[config.mk]
export PLATFORM = ihp-sg13g2
export DESIGN_NAME = servant_extmem_loader
export DESIGN_NICKNAME = d
export VERILOG_FILES = /design/src/rtl/servant_extmem_pkg.sv /design/src/rtl/servant_extmem_loader.sv
export SDC_FILE = /design/constraint.sdc
export NUM_CORES = 1
export LEC_CHECK = 0
export ABC_AREA = 1
export BUFFER_PORTS_ARGS = -buffer_cell sg13g2_buf_4
export CORE_ASPECT_RATIO = 0.5
export CORE_MARGIN = 20
export CORE_UTILIZATION = 25
export DETAILED_ROUTE_END_ITERATION = 8
export SYNTH_ARGS = -nofsm -noshare
export SYNTH_HDL_FRONTEND = slang
export SYNTH_SLANG_ARGS = --single-unit
[constraint.sdc]
create_clock -name i_wb_clk -period 5.8 [get_ports i_wb_clk]
set_input_delay 0.87 -clock i_wb_clk [delete_from_list [all_inputs] [get_ports i_wb_clk]]
set_output_delay 0.87 -clock i_wb_clk [all_outputs]
set_load 0.01 [all_outputs]
[src/rtl/servant_extmem_pkg.sv]
// Shared definitions for the servant external-memory loader: FSM state
// encoding, transfer-direction constants and the word-address helper.
package servant_extmem_pkg;

  typedef enum logic [2:0] {
    ST_IDLE  = 3'd0,
    ST_FETCH = 3'd1,
    ST_REQ   = 3'd2,
    ST_GAP   = 3'd3,
    ST_PUSH  = 3'd4,
    ST_DONE  = 3'd5
  } state_e;

  localparam logic DIR_LOAD = 1'b0;
  localparam logic DIR_DUMP = 1'b1;

  // Byte address of word number idx; wraps modulo 2^32 by construction.
  function automatic logic [31:0] word_adr(input logic [31:0] base,
                                           input logic [31:0] idx);
    word_adr = base + (idx << 2);
  endfunction

endpackage

[src/rtl/servant_extmem_loader.sv]
// servant_extmem_loader: moves a byte stream into word-spaced external memory
// (load) or reads it back out as a byte stream (dump) over Wishbone.
// One byte per 32-bit word, one bus cycle at a time, with a one-cycle gap
// between cycles so the responder's ack pipeline drains.
// Optional: define SERVANT_EXTMEM_LOADER_TIMEOUT_EN to add an ack watchdog
// that aborts a transfer with a sticky o_err.
module servant_extmem_loader
  import servant_extmem_pkg::*;
#(
  parameter int LEN_W          = 16,
  parameter int TIMEOUT_CYCLES = 255
) (
  input  logic             i_wb_clk,
  input  logic             i_wb_rst,
  input  logic             i_start,
  input  logic             i_dir,
  input  logic [31:0]      i_base_adr,
  input  logic [LEN_W-1:0] i_len,
  input  logic [7:0]       i_s_data,
  input  logic             i_s_valid,
  output logic             o_s_ready,
  output logic [7:0]       o_m_data,
  output logic             o_m_valid,
  input  logic             i_m_ready,
  output logic [31:0]      o_wb_adr,
  output logic [31:0]      o_wb_dat,
  output logic             o_wb_we,
  output logic             o_wb_cyc,
  input  logic [31:0]      i_wb_rdt,
  input  logic             i_wb_ack,
  output logic             o_busy,
  output logic             o_done,
  output logic             o_err
);

  state_e           state_q, state_d;
  logic             dir_q, dir_d;
  logic [31:0]      base_q, base_d;
  logic [LEN_W-1:0] len_q, len_d;
  logic [LEN_W-1:0] idx_q, idx_d;
  logic [7:0]       byte_q, byte_d;

  logic             cyc_q, cyc_d;
  logic             we_q, we_d;
  logic [31:0]      adr_q, adr_d;
  logic [31:0]      dat_q, dat_d;
  logic             s_ready_q, s_ready_d;
  logic             m_valid_q, m_valid_d;
  logic [7:0]       m_data_q, m_data_d;
  logic             busy_q, busy_d;
  logic             done_q, done_d;

`ifdef SERVANT_EXTMEM_LOADER_TIMEOUT_EN
  localparam int TMO_W = $clog2(TIMEOUT_CYCLES + 1);
  localparam logic [TMO_W-1:0] TMO_LAST = TMO_W'(TIMEOUT_CYCLES - 1);
  logic [TMO_W-1:0] tmo_q, tmo_d;
  logic             err_q, err_d;
`endif

  // Upper read-data bits carry nothing for a byte-wide dump.
  logic unused_s;
  assign unused_s = ^{i_wb_rdt[31:8], (TIMEOUT_CYCLES != 0)};

  // Next-state, datapath and registered-output computation.
  always_comb begin
    state_d = state_q;
    dir_d   = dir_q;
    base_d  = base_q;
    len_d   = len_q;
    idx_d   = idx_q;
    byte_d  = byte_q;
`ifdef SERVANT_EXTMEM_LOADER_TIMEOUT_EN
    err_d   = err_q;
    // The watchdog only runs while a bus cycle is outstanding.
    if (state_q == ST_REQ) begin
      tmo_d = tmo_q;
    end else begin
      tmo_d = {TMO_W{1'b0}};
    end
`endif

    case (state_q)
      ST_IDLE: begin
        if (i_start) begin
`ifdef SERVANT_EXTMEM_LOADER_TIMEOUT_EN
          err_d = 1'b0;
`endif
          if (i_len != {LEN_W{1'b0}}) begin
            dir_d   = i_dir;
            base_d  = i_base_adr;
            len_d   = i_len;
            idx_d   = {LEN_W{1'b0}};
            state_d = (i_dir == DIR_LOAD) ? ST_FETCH : ST_REQ;
          end else begin
            state_d = ST_DONE;
          end
        end else begin
          state_d = ST_IDLE;
        end
      end
      ST_FETCH: begin
        if (i_s_valid && s_ready_q) begin
          byte_d  = i_s_data;
          state_d = ST_REQ;
        end else begin
          state_d = ST_FETCH;
        end
      end
      ST_REQ: begin
        if (i_wb_ack) begin
          if (dir_q == DIR_DUMP) begin
            byte_d  = i_wb_rdt[7:0];
            state_d = ST_PUSH;
          end else begin
            state_d = ST_GAP;
          end
        end else begin
`ifdef SERVANT_EXTMEM_LOADER_TIMEOUT_EN
          if (tmo_q == TMO_LAST) begin
            err_d   = 1'b1;
            state_d = ST_DONE;
          end else begin
            tmo_d = tmo_q + {{(TMO_W-1){1'b0}}, 1'b1};
          end
`else
          state_d = ST_REQ;
`endif
        end
      end
      ST_PUSH: begin
        if (i_m_ready && m_valid_q) begin
          state_d = ST_GAP;
        end else begin
          state_d = ST_PUSH;
        end
      end
      ST_GAP: begin
        idx_d = idx_q + {{(LEN_W-1){1'b0}}, 1'b1};
        if (idx_d == len_q) begin
          state_d = ST_DONE;
        end else begin
          state_d = (dir_q == DIR_LOAD) ? ST_FETCH : ST_REQ;
        end
      end
      ST_DONE: begin
        state_d = ST_IDLE;
      end
      default: begin
        state_d = ST_IDLE;
      end
    endcase

    // Outputs are registered images of the state being entered, so every
    // bus/stream signal changes only on a clock edge and is held stable.
    cyc_d     = (state_d == ST_REQ);
    we_d      = (state_d == ST_REQ) && (dir_d == DIR_LOAD);
    s_ready_d = (state_d == ST_FETCH);
    m_valid_d = (state_d == ST_PUSH);
    busy_d    = (state_d != ST_IDLE);
    done_d    = (state_d == ST_DONE);

    if (state_d == ST_REQ) begin
      adr_d = word_adr(base_d, 32'(idx_d));
      dat_d = {24'h000000, byte_d};
    end else begin
      adr_d = adr_q;
      dat_d = dat_q;
    end

    if (state_d == ST_PUSH) begin
      m_data_d = byte_d;
    end else begin
      m_data_d = m_data_q;
    end
  end

  // State, datapath and output registers with synchronous reset.
  always_ff @(posedge i_wb_clk) begin
    if (i_wb_rst) begin
      state_q   <= ST_IDLE;
      dir_q     <= DIR_LOAD;
      base_q    <= 32'h0000_0000;
      len_q     <= {LEN_W{1'b0}};
      idx_q     <= {LEN_W{1'b0}};
      byte_q    <= 8'h00;
      cyc_q     <= 1'b0;
      we_q      <= 1'b0;
      adr_q     <= 32'h0000_0000;
      dat_q     <= 32'h0000_0000;
      s_ready_q <= 1'b0;
      m_valid_q <= 1'b0;
      m_data_q  <= 8'h00;
      busy_q    <= 1'b0;
      done_q    <= 1'b0;
`ifdef SERVANT_EXTMEM_LOADER_TIMEOUT_EN
      tmo_q     <= {TMO_W{1'b0}};
      err_q     <= 1'b0;
`endif
    end else begin
      state_q   <= state_d;
      dir_q     <= dir_d;
      base_q    <= base_d;
      len_q     <= len_d;
      idx_q     <= idx_d;
      byte_q    <= byte_d;
      cyc_q     <= cyc_d;
      we_q      <= we_d;
      adr_q     <= adr_d;
      dat_q     <= dat_d;
      s_ready_q <= s_ready_d;
      m_valid_q <= m_valid_d;
      m_data_q  <= m_data_d;
      busy_q    <= busy_d;
      done_q    <= done_d;
`ifdef SERVANT_EXTMEM_LOADER_TIMEOUT_EN
      tmo_q     <= tmo_d;
      err_q     <= err_d;
`endif
    end
  end

  assign o_wb_cyc  = cyc_q;
  assign o_wb_we   = we_q;
  assign o_wb_adr  = adr_q;
  assign o_wb_dat  = dat_q;
  assign o_s_ready = s_ready_q;
  assign o_m_valid = m_valid_q;
  assign o_m_data  = m_data_q;
  assign o_busy    = busy_q;
  assign o_done    = done_q;
`ifdef SERVANT_EXTMEM_LOADER_TIMEOUT_EN
  assign o_err     = err_q;
`else
  assign o_err     = 1'b0;
`endif

endmodule

# Word-level counts from Yosys, hierarchy flattened
# Cells that the tools add are included.
# classes
addsub	2
bitwise	1
reduce_logical	7
n_eq_ne	9
muxes	23
# op_table
op	count
2-to-1 mux 32 bit	3
adder 32 x 18 -> 32 bit	1
2-to-1 mux 16 bit	2
one-hot mux 16 bit (2 select lines)	1
2-to-1 mux 8 bit	3
2-to-1 mux 3 bit	6
adder 16 x 1 -> 16 bit, second input constant	1
== test 16 bit	1
one-hot mux 8 bit (2 select lines)	1
nonzero test 16 bit	1
one-hot mux 3 bit (5 select lines)	1
== test 3 x 2 -> 1 bit, second input constant	3
== test 3 bit, second input constant	3
== test 3 x 1 -> 1 bit, second input constant	2
2-to-1 mux 2 bit	3
logical AND 1 bit	3
zero test 3 bit	1
2-to-1 mux 1 bit	3
AND reduction 3 bit	1
nonzero test 3 bit	1
inverter 1 bit	1
# word_totals
regBits	130
elab_cells	57
in_bits	95

# Logic depth before layout (Yosys ltp)
# Gate-level depths: netlist of run 1.
# depth
word_depth	6
mapped_depth	31
ltp_nobuf	30

# Least setup slack after synthesis of run 1
# OpenSTA, ideal clock, no wires.
# synth_path
path_kind	input -> register
from	input i_len[9]
to	register adr_q[28] (netlist: o_wb_adr[28])
cell_stages	30
setup_time_ns	0.122
required_ns	5.678
arrival_ns	2.830
setup_slack_ns	2.847
cell_sequence	nor2_1 nand2_1 nor2_1 nand2_1 nand2_2 buf_8 nand2_1 o21ai_1 nand2_2 o21ai_1 nand2_2 nand3_1 nand3_1 nand2_2 nand2_2 nand2_2 nand2_2 nand2_2 nand2_2 nand2_2 nand3_1 nand2_2 nand3_1 nand2_2 nand3_1 buf_4 nor2b_2 nand2_1 xnor2_1 a21oi_2
# synth_via
elab_chain_len	5
elab_cells_between_ends	12
cone_classes	1 x add/sub; 1 x eq/ne; 9 x mux; 1 x reduce/logical
# synth_lines
element	line_no	text
start, declared	servant_extmem_loader.sv:18	input logic [LEN_W-1:0] i_len,
nonzero test 16 bit (*)	servant_extmem_loader.sv:88	if (i_len != {LEN_W{1'b0}}) begin
2-to-1 mux 16 bit (tied with other cells)	servant_extmem_loader.sv:88	
2-to-1 mux 16 bit (tied with other cells)	servant_extmem_loader.sv:84	if (i_start) begin
one-hot mux 16 bit (2 select lines) (tied with other cells)	servant_extmem_loader.sv:82	case (state_q)
adder 32 x 18 -> 32 bit or == test 3 x 2 -> 1 bit (tied branches)	servant_extmem_pkg.sv:20, servant_extmem_loader.sv:162	
end signal, assigned	servant_extmem_loader.sv:208	adr_q <= adr_d;
end, declared	servant_extmem_loader.sv:45	logic [31:0] adr_q, adr_d;
# Every way passes the cells marked *; elsewhere a longest branch is shown, timed or not.
# A chain may end at the register's enable or synchronous reset.

# Worst setup path in the final report of run 1
# layout_path
from	input i_len[9]
to	register adr_q[30] (netlist: o_wb_adr[30])
# Same word-level chain as after synthesis.

==> results of run 1 <==
==> layout make-up <==
type / instances / area, um^2 / share of cell area, %
Tie cell: 155 / 1120 / 6.43
Clock buffer: 49 / 2220 / 12.7
Clock inverter: 2 / 10.9 / 0.0622
Sequential cell: 130 / 6370 / 36.4
Multi-Input combinational cell: 549 / 5180 / 29.6
Inverter: 68 / 419 / 2.39
Timing Repair Buffer: 176 / 2180 / 12.4
==> metrics by stage <==
stage	setup WS, ns	hold slack, ns	power, mW	instances	cell area [um^2]
after detailed placement	1.97	0.297	1.71	1078	15300
after floorplan	2.85	0.275	1.59	969	13800
after global placement	1.99	0.288	1.70	1078	15300
after CTS	2.26	0.302	3.34	1129	17500
final	2.22	0.301	3.33	1129	17500
after global routing	1.91	0.316	3.43	1129	17500
==> metal layers <==
layer   share of wire, %  wire (um)  GRT usage, %  vias up
Metal1                 -          -             -     3217
Metal3                34       8880          6.26      100
Metal2                64      16600          13.7     2451
Metal4               2.1        547             0        0
Metal5                 0          0             0        -
==> cell usage in the layout (no fill, tap or decap), drive strengths merged, types with 36 or more instances in the layout <==
cell / count
o21ai: 107
nand2b: 47
inv: 70
tiehi: 130
a21oi: 75
xnor2: 36
nand2: 77
buf: 225
nor2: 114
dfrbpq: 130
==> flip-flops by register name, indices dropped and copies added (netlist names), 3 cells and up <==
register and count:
base_q 32, o_wb_adr 32, idx_q 16, len_q 16
byte_q 8, o_m_data 8, o_wb_dat 8, state_q 3
==> worst min path at each step <==
stage / start / endpoint / depth (start not counted)
2_1_floorplan: len_q[0] / len_q[0] / 2
3_3_place_gp: len_q[0] / len_q[0] / 2
3_5_place_dp: len_q[4] / len_q[4] / 2
4_1_cts: len_q[4] / len_q[4] / 2
5_1_grt: len_q[9] / len_q[9] / 2
6_report: len_q[9] / len_q[9] / 2
==> cell usage after synthesis (4+ instances only) <==
master | instances | area [um^2]
a221oi_1 | 8 | 116
buf_4 | 6 | 87.1
buf_1 | 48 | 348
xnor2_1 | 36 | 523
nand2_1 | 52 | 377
nand3_1 | 15 | 136
nor3_2 | 4 | 65.3
a21oi_1 | 73 | 662
nor2_1 | 108 | 784
nand2b_1 | 45 | 408
buf_8 | 10 | 236
nand2_2 | 25 | 272
and2_1 | 7 | 63.5
o21ai_1 | 107 | 971
xor2_1 | 16 | 232
inv_1 | 58 | 316
nor3_1 | 8 | 72.6
nor2_2 | 6 | 65.3
a22oi_1 | 10 | 108
nor4_1 | 5 | 54.4
dfrbpq_1 | 130 | 6370
nor2b_1 | 11 | 99.8
inv_2 | 8 | 58.1
==> kinds of logic after synthesis <==
kind of cell	after synthesis	synth area share (%)
simple gates	297	20.0
flops	130	50.2
compound gates	200	14.9
buf+inv	135	8.85
xor+xnor	52	5.95
other cells	2	0.114
==> power breakdown <==
group          switching (mW)  internal, mW
Sequential             0.0290          1.34
Clock                   0.398          1.22
Combinational           0.192         0.148
Total                   0.619          2.71
==> worst register-to-register path: cells and delay by family, from the launching register on <==
kind	cells	stage delay [ns]
flip-flops	1	0.30
XOR/XNOR	2	0.28
AO/OA/AOI/OAI	2	0.17
buffers and inverters	6	0.70
AND/OR/NAND/NOR	13	1.56
==> out/results.ini, run 1 <==
[worst_setup_path]
setup.worst_path.start_class=primary input
crit_start=i_len[9]
crit_top_cell=nand2_2
crit_family=simple AND/OR/NAND/NOR gates
reg2reg_to=o_wb_adr[21]
crit_cells=28
reg2regPathDepth=23
slowest_stage=nand3_1
r2r_setup_slack_ns=2.65
cp_data_arrival_time_ns=3.73
crit_buf_inv=4
critPathKind=primary input to flop
crit_end=o_wb_adr[30]
required_ns=5.96
endpoint_kind=flop
r2r_start=idx_q[2]
cp_slowest_stage_delay_ns=0.26
crit_fanout=8

[global_route]
grt_pass1_vias=5852
grt_max_degree=17
antenna_found_initial=0
globalRouteOverflowTotal=0
grt_first_pass_wirelength_um=39800
grt_util_all_layers_pct=4.78

[clocking]
htree_levels=5
cts_setup_buffers=0
root_buffer=buf_16
cts_resized=0
cts_made_buffers=49
clock_latency_ns=0.29
tritoncts=done
cts_hold_buf=0
cts_sinks=130
clk_pin_slew_ns=0.02
clk_path_buf_depth=3

[drt]
first_pass_iters=4
via_count=5768
routed_wl_um=26000
routedWlPerCell_um=23.1
drt_iter0_drc=296
drcViolationCount=0
ant_nets=0
via_per_inst=5.11

[logic_synthesis]
ys_seq_area_share_pct=50.2
synth_cell_types=35
avgSynthCellArea_um2=15.5
synth_cells=816
yosys_most_used_dff=dfrbpq_1
synth_area_mm2=0.0127
synth_warnings=1
ys_ff_latch=130

[floorplanning]
die_area_mm2=0.0715
rows=41
tap_cells=0
core-area_mm2=0.0493
initial_core_util_pct=25.7
die_y_um=199
io_pins=174
die_w_um=359

[power_and_ir_drop]
ir_worst_vdd_mv=2.29
pwr_density_cell_mw_per_mm2=190
p_leak_nw=2120

[timing]
min_period_ns=3.58
setup_viol=0
maxSlewViolCount=0
fmax_mhz=280
final.setup.tns_ns=0
fin_crit_sh_pct=61.6
tightest_slew_ns=0.299
hold_viol=0
drv_fanout=1
rsz0062_at_grt=no
slew_headroom_pct=88.1
finalClockSkew_ns=0.00923

[place]
gp_congestion=0.463
portBuffers=124
hpwl_um=21400

[final_layout]
fillers=3124
syn2layout_area_growth_pct=38.0
fin_util_pct=35.5
drive_above_1_share_pct=20.0
antenna_cells=0
final_nets=1224

[run]
cap_viol_max_count=0

[run_status]
run_status=finished, violations left
violations=fanout limit

[worst_hold_path]
hp-class=flop to flop

Note: power is estimated with default switching activity, not from simulation.
==> run 2, diff against run 1 <==
Clock period 5.8 ns to 3.1 ns, I/O delays scaled along.
==> run 2 against run 1 <==
  * The flow still finishes with violations (fanout limit)
  * Sequential share of layout area down 0.37 points
  * Sequential power is 87% higher
  * Hold slack lost 0.00084 ns
  * Clock power up 88%
  * Setup slack worse by 1.9 ns
  * Critical endpoint is now o_wb_dat[0]
  * Routed wire length rose by 3.4%
  * Via count rose by 1.9%
==> out/results.ini, run 2 (synthesis gave the netlist of run 1 again) <==
[timing]
slew_headroom_pct=88.5  ; +0.42 points
rsz0062_at_grt=no
final.setup.tns_ns=0  ; unchanged
maxSlewViolCount=0  ; unchanged
drv_fanout=1  ; unchanged
tightest_slew_ns=0.288  ; -0.0107 ns
fin_crit_sh_pct=90.7
min_period_ns=2.81
fmax_mhz=356
hold_viol=0  ; unchanged
setup_viol=0  ; unchanged
finalClockSkew_ns=0.00638  ; -0.00285 ns

[worst_setup_path]
endpoint_kind=flop
crit_path_cell_trace=nand2_2, nor3_2, nand2_2, nor2_2, inv_2, nor3_2, nand2_2, nor2b_2, nand2_2, nor2b_2, nand2_2, nor2_2, nand2_2, xor2_1, xnor2_1, nand3_1, nand3_1, nand4_1, nand2_2, inv_2, buf_2, buf_1, o21ai_1, a21oi_1
setup.worst_path.start_class=flop
cp_data_arrival_time_ns=2.96  ; -0.77 ns
reg2regPathDepth=24  ; +4.3%
slowest_stage=dfrbpq_1
crit_fanout=8  ; unchanged
required_ns=3.24  ; -2.72 ns
crit_start=idx_q[0]
cp_slowest_stage_delay_ns=0.23  ; -0.03 ns
crit_top_cell=nand2_2
critPathKind=flop to flop
r2r_start=idx_q[0]

[global_route]
globalRouteOverflowTotal=0  ; unchanged
grt_max_degree=17  ; unchanged
grt_util_all_layers_pct=4.93  ; +0.15 points
antenna_found_initial=0  ; unchanged
grt_pass1_vias=5997  ; +2.5%
grt_first_pass_wirelength_um=41200  ; +3.3%

[final_layout]
seq_area_mm2=0.00637  ; about the same
final_nets=1241  ; +1.4%
final_cells=1146  ; +1.5%
multiInputGateArea_mm2=0.00519  ; +0.21%
drive_above_1_share_pct=20.9  ; +0.84 points
layout_common_cells=130 x tiehi, 129 x dfrbpq_1, 127 x buf_4
syn2layout_area_growth_pct=39.4
mostFrequentLayoutCell=tiehi
fillers=3117  ; -0.22%
antenna_cells=0  ; unchanged
fin_util_pct=35.9  ; +0.38 points

[clocking]
clock_latency_ns=0.28  ; about the same
clk_pin_slew_ns=0.02  ; about the same
htree_levels=5  ; unchanged
root_buffer=buf_16
clk_path_buf_depth=3  ; unchanged
cts_hold_buf=0  ; unchanged
tritoncts=done
cts_sinks=130  ; unchanged
cts_made_buffers=49  ; unchanged

[floorplanning]
tap_cells=0  ; unchanged
die_y_um=199  ; unchanged
io_pins=174  ; unchanged
rows=41  ; unchanged
core-area_mm2=0.0493  ; unchanged
die_area_mm2=0.0715  ; unchanged
die_w_um=359  ; unchanged
initial_core_util_pct=25.7  ; unchanged

[drt]
drcViolationCount=0  ; unchanged
via_per_inst=5.13  ; +0.34%
first_pass_iters=5  ; +1
drt_iter0_drc=298  ; +0.68%
via_count=5875  ; +1.9%
ant_nets=0  ; unchanged
routed_wl_um=26900  ; +3.4%
wl_metal4_um=770  ; +41%
wl_metal3_um=9170  ; +3.2%
routedWlPerCell_um=23.5  ; +1.8%
wl_metal2_um=17000  ; +2.1%

[place]
dp_cells=1092  ; +1.3%
hpwl_um=21900  ; +2.4%
gp_congestion=0.463  ; about the same
portBuffers=124  ; unchanged

[run_status]
run_status=finished, violations left
violations=fanout limit

[power_and_ir_drop]
pwr_density_cell_mw_per_mm2=354  ; +86%
ir_worst_vdd_mv=5.37  ; +140%
p_leak_nw=2110  ; -0.36%

[worst_hold_path]
hold_start=len_q[11]
hold_depth=2  ; unchanged
hp-class=flop to flop

[run]
cap_viol_max_count=0  ; unchanged

[run 2: metal layers]
metal	global-route usage, %	share of wire [%]	up-vias
Metal5	0	0.048	-
Metal4	0.121	2.9	5
Metal3	6.49	34	146
Metal2	14.0	63	2470
Metal1	-	-	3254
[run 2: critical path: cells and delay by family (launching register included)]
kind	cells	cell delay, ns
DFF	1	0.23
and+or+nand+nor	16	1.63
xor gates and xnor gates	2	0.25
AOI/OAI and AO/OA	2	0.15
buffers and inverters	4	0.41
[run 2: repair_timing]
item / CTS / global route
setup buffers: 0 / 3
endpoints found under the hold margin: 0 / 0
gates resized for setup: 0 / 4
endpoints found under the setup margin: 0 / 34
[run 2: area by class of cell]
class,count,area share (%)
Clock buffer,49,12.6
Multi-Input combinational cell,549,29.3
Clock inverter,2,0.0615
Sequential cell,130,36.0
Inverter,68,2.37
Timing Repair Buffer,193,13.3
Tie cell,155,6.36
[run 2: final timing paths]
path                 endpoint  slack (ns)
setup / recovery  o_wb_dat[0]        0.29
hold / removal      len_q[11]        0.30
setup reg to reg  o_wb_dat[0]        0.29
hold reg to reg     len_q[11]        0.30
[run 2: report_power, final]
part / internal, mW / switching (mW) / total, mW
Combinational: 0.294 / 0.372 / 0.666
Clock: 2.29 / 0.755 / 3.04
Sequential: 2.50 / 0.0552 / 2.56
Total: 5.08 / 1.18 / 6.27
[run 2: stage by stage]
| step | hold WS, ns | worst slack [ns] | area (um^2) | power (mW) |
|---|---|---|---|---|
| floorplan | 0.275 | 0.552 | 13800 | 2.97 |
| global placement | 0.289 | 0.0509 | 15400 | 3.21 |
| detailed placement | 0.292 | -0.0120 | 15400 | 3.23 |
| CTS | 0.306 | 0.142 | 17700 | 6.29 |
| global route | 0.313 | 0.00974 | 17700 | 6.46 |
| finish | 0.300 | 0.287 | 17700 | 6.27 |
==> run 3, diff against run 2 <==
Settings changed: ABC_AREA 1 to default.
==> run 3 against run 2 <==
  * The run still ends with fanout limit unresolved
  * Critical path type is now primary input to flop
  * Largest cell class is now multi-input gates
  * Sequential power is 4% lower
  * Global-route usage rose by 0.46 points
  * Register-to-register slack better by 0.07 ns
==> out/results.ini, run 3 <==
[drt]
ant_nets=0  ; unchanged
routed_wl_um=33800  ; +25%
drt_iter0_drc=350  ; +17%
via_count=7213  ; +23%
via_per_inst=5.47  ; +6.7%
first_pass_iters=4  ; -1
routedWlPerCell_um=25.6  ; +9.0%
drcViolationCount=0  ; unchanged

[floorplanning]
io_pins=174  ; unchanged
die_y_um=212  ; +6.6%
die_area_mm2=0.0817  ; +14%
initial_core_util_pct=26.0  ; +0.24 points
core-area_mm2=0.0572  ; +16%
die_w_um=385  ; +7.3%
tap_cells=0  ; unchanged
rows=44  ; +7.3%

[logic_synthesis]
synth_area_leaders=dfrbpq_1 43%, a21oi_1 6.7%, nor2_1 6.3%, nand2_1 4.7%, xnor2_1 4.0%
yosysMostFrequentCell=dfrbpq_1
synth_top_area_share_pct=42.9  ; -7.3 points
synth_common_cells=130 x dfrbpq_1, 128 x nor2_1, 110 x a21oi_1
yosys.area.top_type=dfrbpq_1
synth_warnings=1  ; unchanged
avgSynthCellArea_um2=14.9  ; -4.3%
ys_seq_area_share_pct=42.9  ; -7.3 points
yosys_most_used_dff=dfrbpq_1
synth_cell_types=40  ; +14%
synth_area_mm2=0.0149  ; +17%
ys_ff_latch=130  ; unchanged
synth_cells=999  ; +22%

[worst_setup_path]
reg2regPathDepth=13  ; -46%
crit_start=i_len[11]
cp_slowest_stage_delay_ns=0.30  ; +0.07 ns
crit_path_cell_trace=buf_4, nor4_1, nand4_1, buf_4, buf_1, a21oi_2, a221oi_1, nand3b_1, o21ai_1, a221oi_1, a221oi_1, o21ai_1, buf_1, o21ai_1, nand3_1, a21oi_1
crit_buf_inv=4  ; unchanged
r2r_start=idx_q[3]
required_ns=3.25  ; about the same
crit_cells=16  ; -33%
setup.worst_path.start_class=primary input
r2r_setup_slack_ns=0.36  ; +0.07 ns
cp_data_arrival_time_ns=2.93  ; -0.03 ns
crit_fanout=8  ; unchanged
crit_family=compound AO/OA/AOI/OAI gates
critPathKind=primary input to flop
endpoint_kind=flop
reg2reg_to=o_wb_adr[16]
crit_end=o_wb_adr[27]
slowest_stage=a221oi_1

[global_route]
grt_util_all_layers_pct=5.39  ; +0.46 points
antenna_found_initial=0  ; unchanged
grt_first_pass_wirelength_um=51700  ; +26%
globalRouteOverflowTotal=0  ; unchanged
grt_max_degree=17  ; unchanged
grt_pass1_vias=7491  ; +25%

[power_and_ir_drop]
pwr_density_cell_mw_per_mm2=309  ; -13%
p_leak_nw=2480  ; +17%
ir_worst_vdd_mv=3.85  ; -28%

[timing]
final.setup.tns_ns=0  ; unchanged
fin_crit_sh_pct=89.6  ; -1.1 points
maxSlewViolCount=0  ; unchanged
fin_ws_ns=0.322  ; +0.0352 ns
drv_fanout=1  ; unchanged
hold_viol=0  ; unchanged
rsz0062_at_grt=no
setup_viol=0  ; unchanged
fmax_mhz=360  ; +1.3%
slew_headroom_pct=80.3  ; -8.2 points
finalClockSkew_ns=0.00591  ; -0.000471 ns
min_period_ns=2.78  ; -0.0352 ns
tightest_slew_ns=0.493  ; +0.205 ns

[clocking]
htree_levels=5  ; unchanged
cts_made_buffers=49  ; unchanged
cts_sinks=130  ; unchanged
clock_latency_ns=0.29  ; about the same
clk_pin_slew_ns=0.02  ; about the same
tritoncts=done
cts_resized=0  ; unchanged
cts_setup_buffers=0  ; unchanged
cts_hold_buf=0  ; unchanged
clk_path_buf_depth=3  ; unchanged
root_buffer=buf_16

[final_layout]
final_cells=1319  ; +15%
final_nets=1414  ; +14%
drive_above_1_share_pct=15.2  ; -5.7 points
layout_common_cells=130 x dfrbpq_1, 130 x tiehi, 128 x nor2_1
antenna_cells=0  ; unchanged
syn2layout_area_growth_pct=32.5

[place]
portBuffers=124  ; unchanged
gp_congestion=0.468  ; +1.1%
hpwl_um=27300  ; +24%
dp_cells=1268  ; +16%
dp_slack_ns=0.0702  ; +0.0822 ns

[worst_hold_path]
hp-class=flop to flop
hold_depth=2  ; unchanged

[run_status]
run_status=finished, violations left
violations=fanout limit

[run]
cap_viol_max_count=0  ; unchanged

## run 3: power by group
group / switching [mW] / internal (mW)
Clock: 0.752 / 2.29
Sequential: 0.0416 / 2.41
Combinational: 0.331 / 0.264
Total: 1.13 / 4.96
## run 3: worst min path at each step
stage / to / slack [ns] / from
final: o_wb_adr[19] / 0.29 / o_wb_adr[19]
after CTS: o_wb_adr[22] / 0.29 / o_wb_adr[22]
after floorplan: len_q[12] / 0.29 / len_q[12]
after global routing: o_wb_adr[22] / 0.31 / o_wb_adr[22]
after detailed placement: o_wb_adr[22] / 0.29 / o_wb_adr[22]
after global placement: o_wb_adr[19] / 0.29 / o_wb_adr[19]
## run 3: layout make-up
type	instances	area, um^2
inverters	21	116
clock buffers	49	2220
repair buffers	226	2630
flip-flops and latches	130	6370
clock inverters	2	10.9
multi-input cells	736	7220
fillers	3693	37500
tie cells	155	1120
## run 3: through the flow
| step | hold WS (ns) | utilization, % | power [mW] | cell area (um^2) |
|---|---|---|---|---|
| 2_1_floorplan | 0.287 | - | 2.82 | 16000 |
| 3_3_place_gp | 0.285 | 30.5 | 3.06 | 17500 |
| 3_5_place_dp | 0.286 | 30.5 | 3.07 | 17500 |
| 4_1_cts | 0.291 | 34.4 | 6.12 | 19700 |
| 5_1_grt | 0.306 | 34.4 | 6.28 | 19700 |
| 6_report | 0.291 | 34.4 | 6.09 | 19700 |
## run 3: kinds of logic (layout without fill, tap and decap cells)
| kind of cell | Yosys count | count (layout) | share of synthesized area (%) |
|---|---|---|---|
| compound gates | 215 | 215 | 14.6 |
| mux | 20 | 20 | 2.47 |
| flops | 130 | 130 | 42.9 |
| simple gates | 444 | 444 | 25.9 |
| buf+inv | 131 | 298 | 8.48 |
| xor+xnor | 57 | 57 | 5.57 |
| other cells | 2 | 155 | 0.0977 |
## run 3: layer usage
metal / vias up / GRT usage (%) / wire length, um
Metal3: 97 / 7.29 / 12200
Metal2: 3163 / 15.1 / 20700
Metal5: - / 0 / 0
Metal4: 0 / 0 / 835
Metal1: 3953 / - / -
## run 3: worst reg2reg max path, stage by stage, from the launching register on
cell and delay (ns):
dfrbpq_1 0.26, and4_2 0.30, and4_2 0.26, mux2_1 0.19, xnor2_1 0.14, nand3b_1 0.13
a221oi_1 0.09, a221oi_1 0.28, buf_1 0.21, o21ai_1 0.17, o21ai_1 0.21, a21oi_1 0.13
or4_1 0.20, nand3_1 0.04
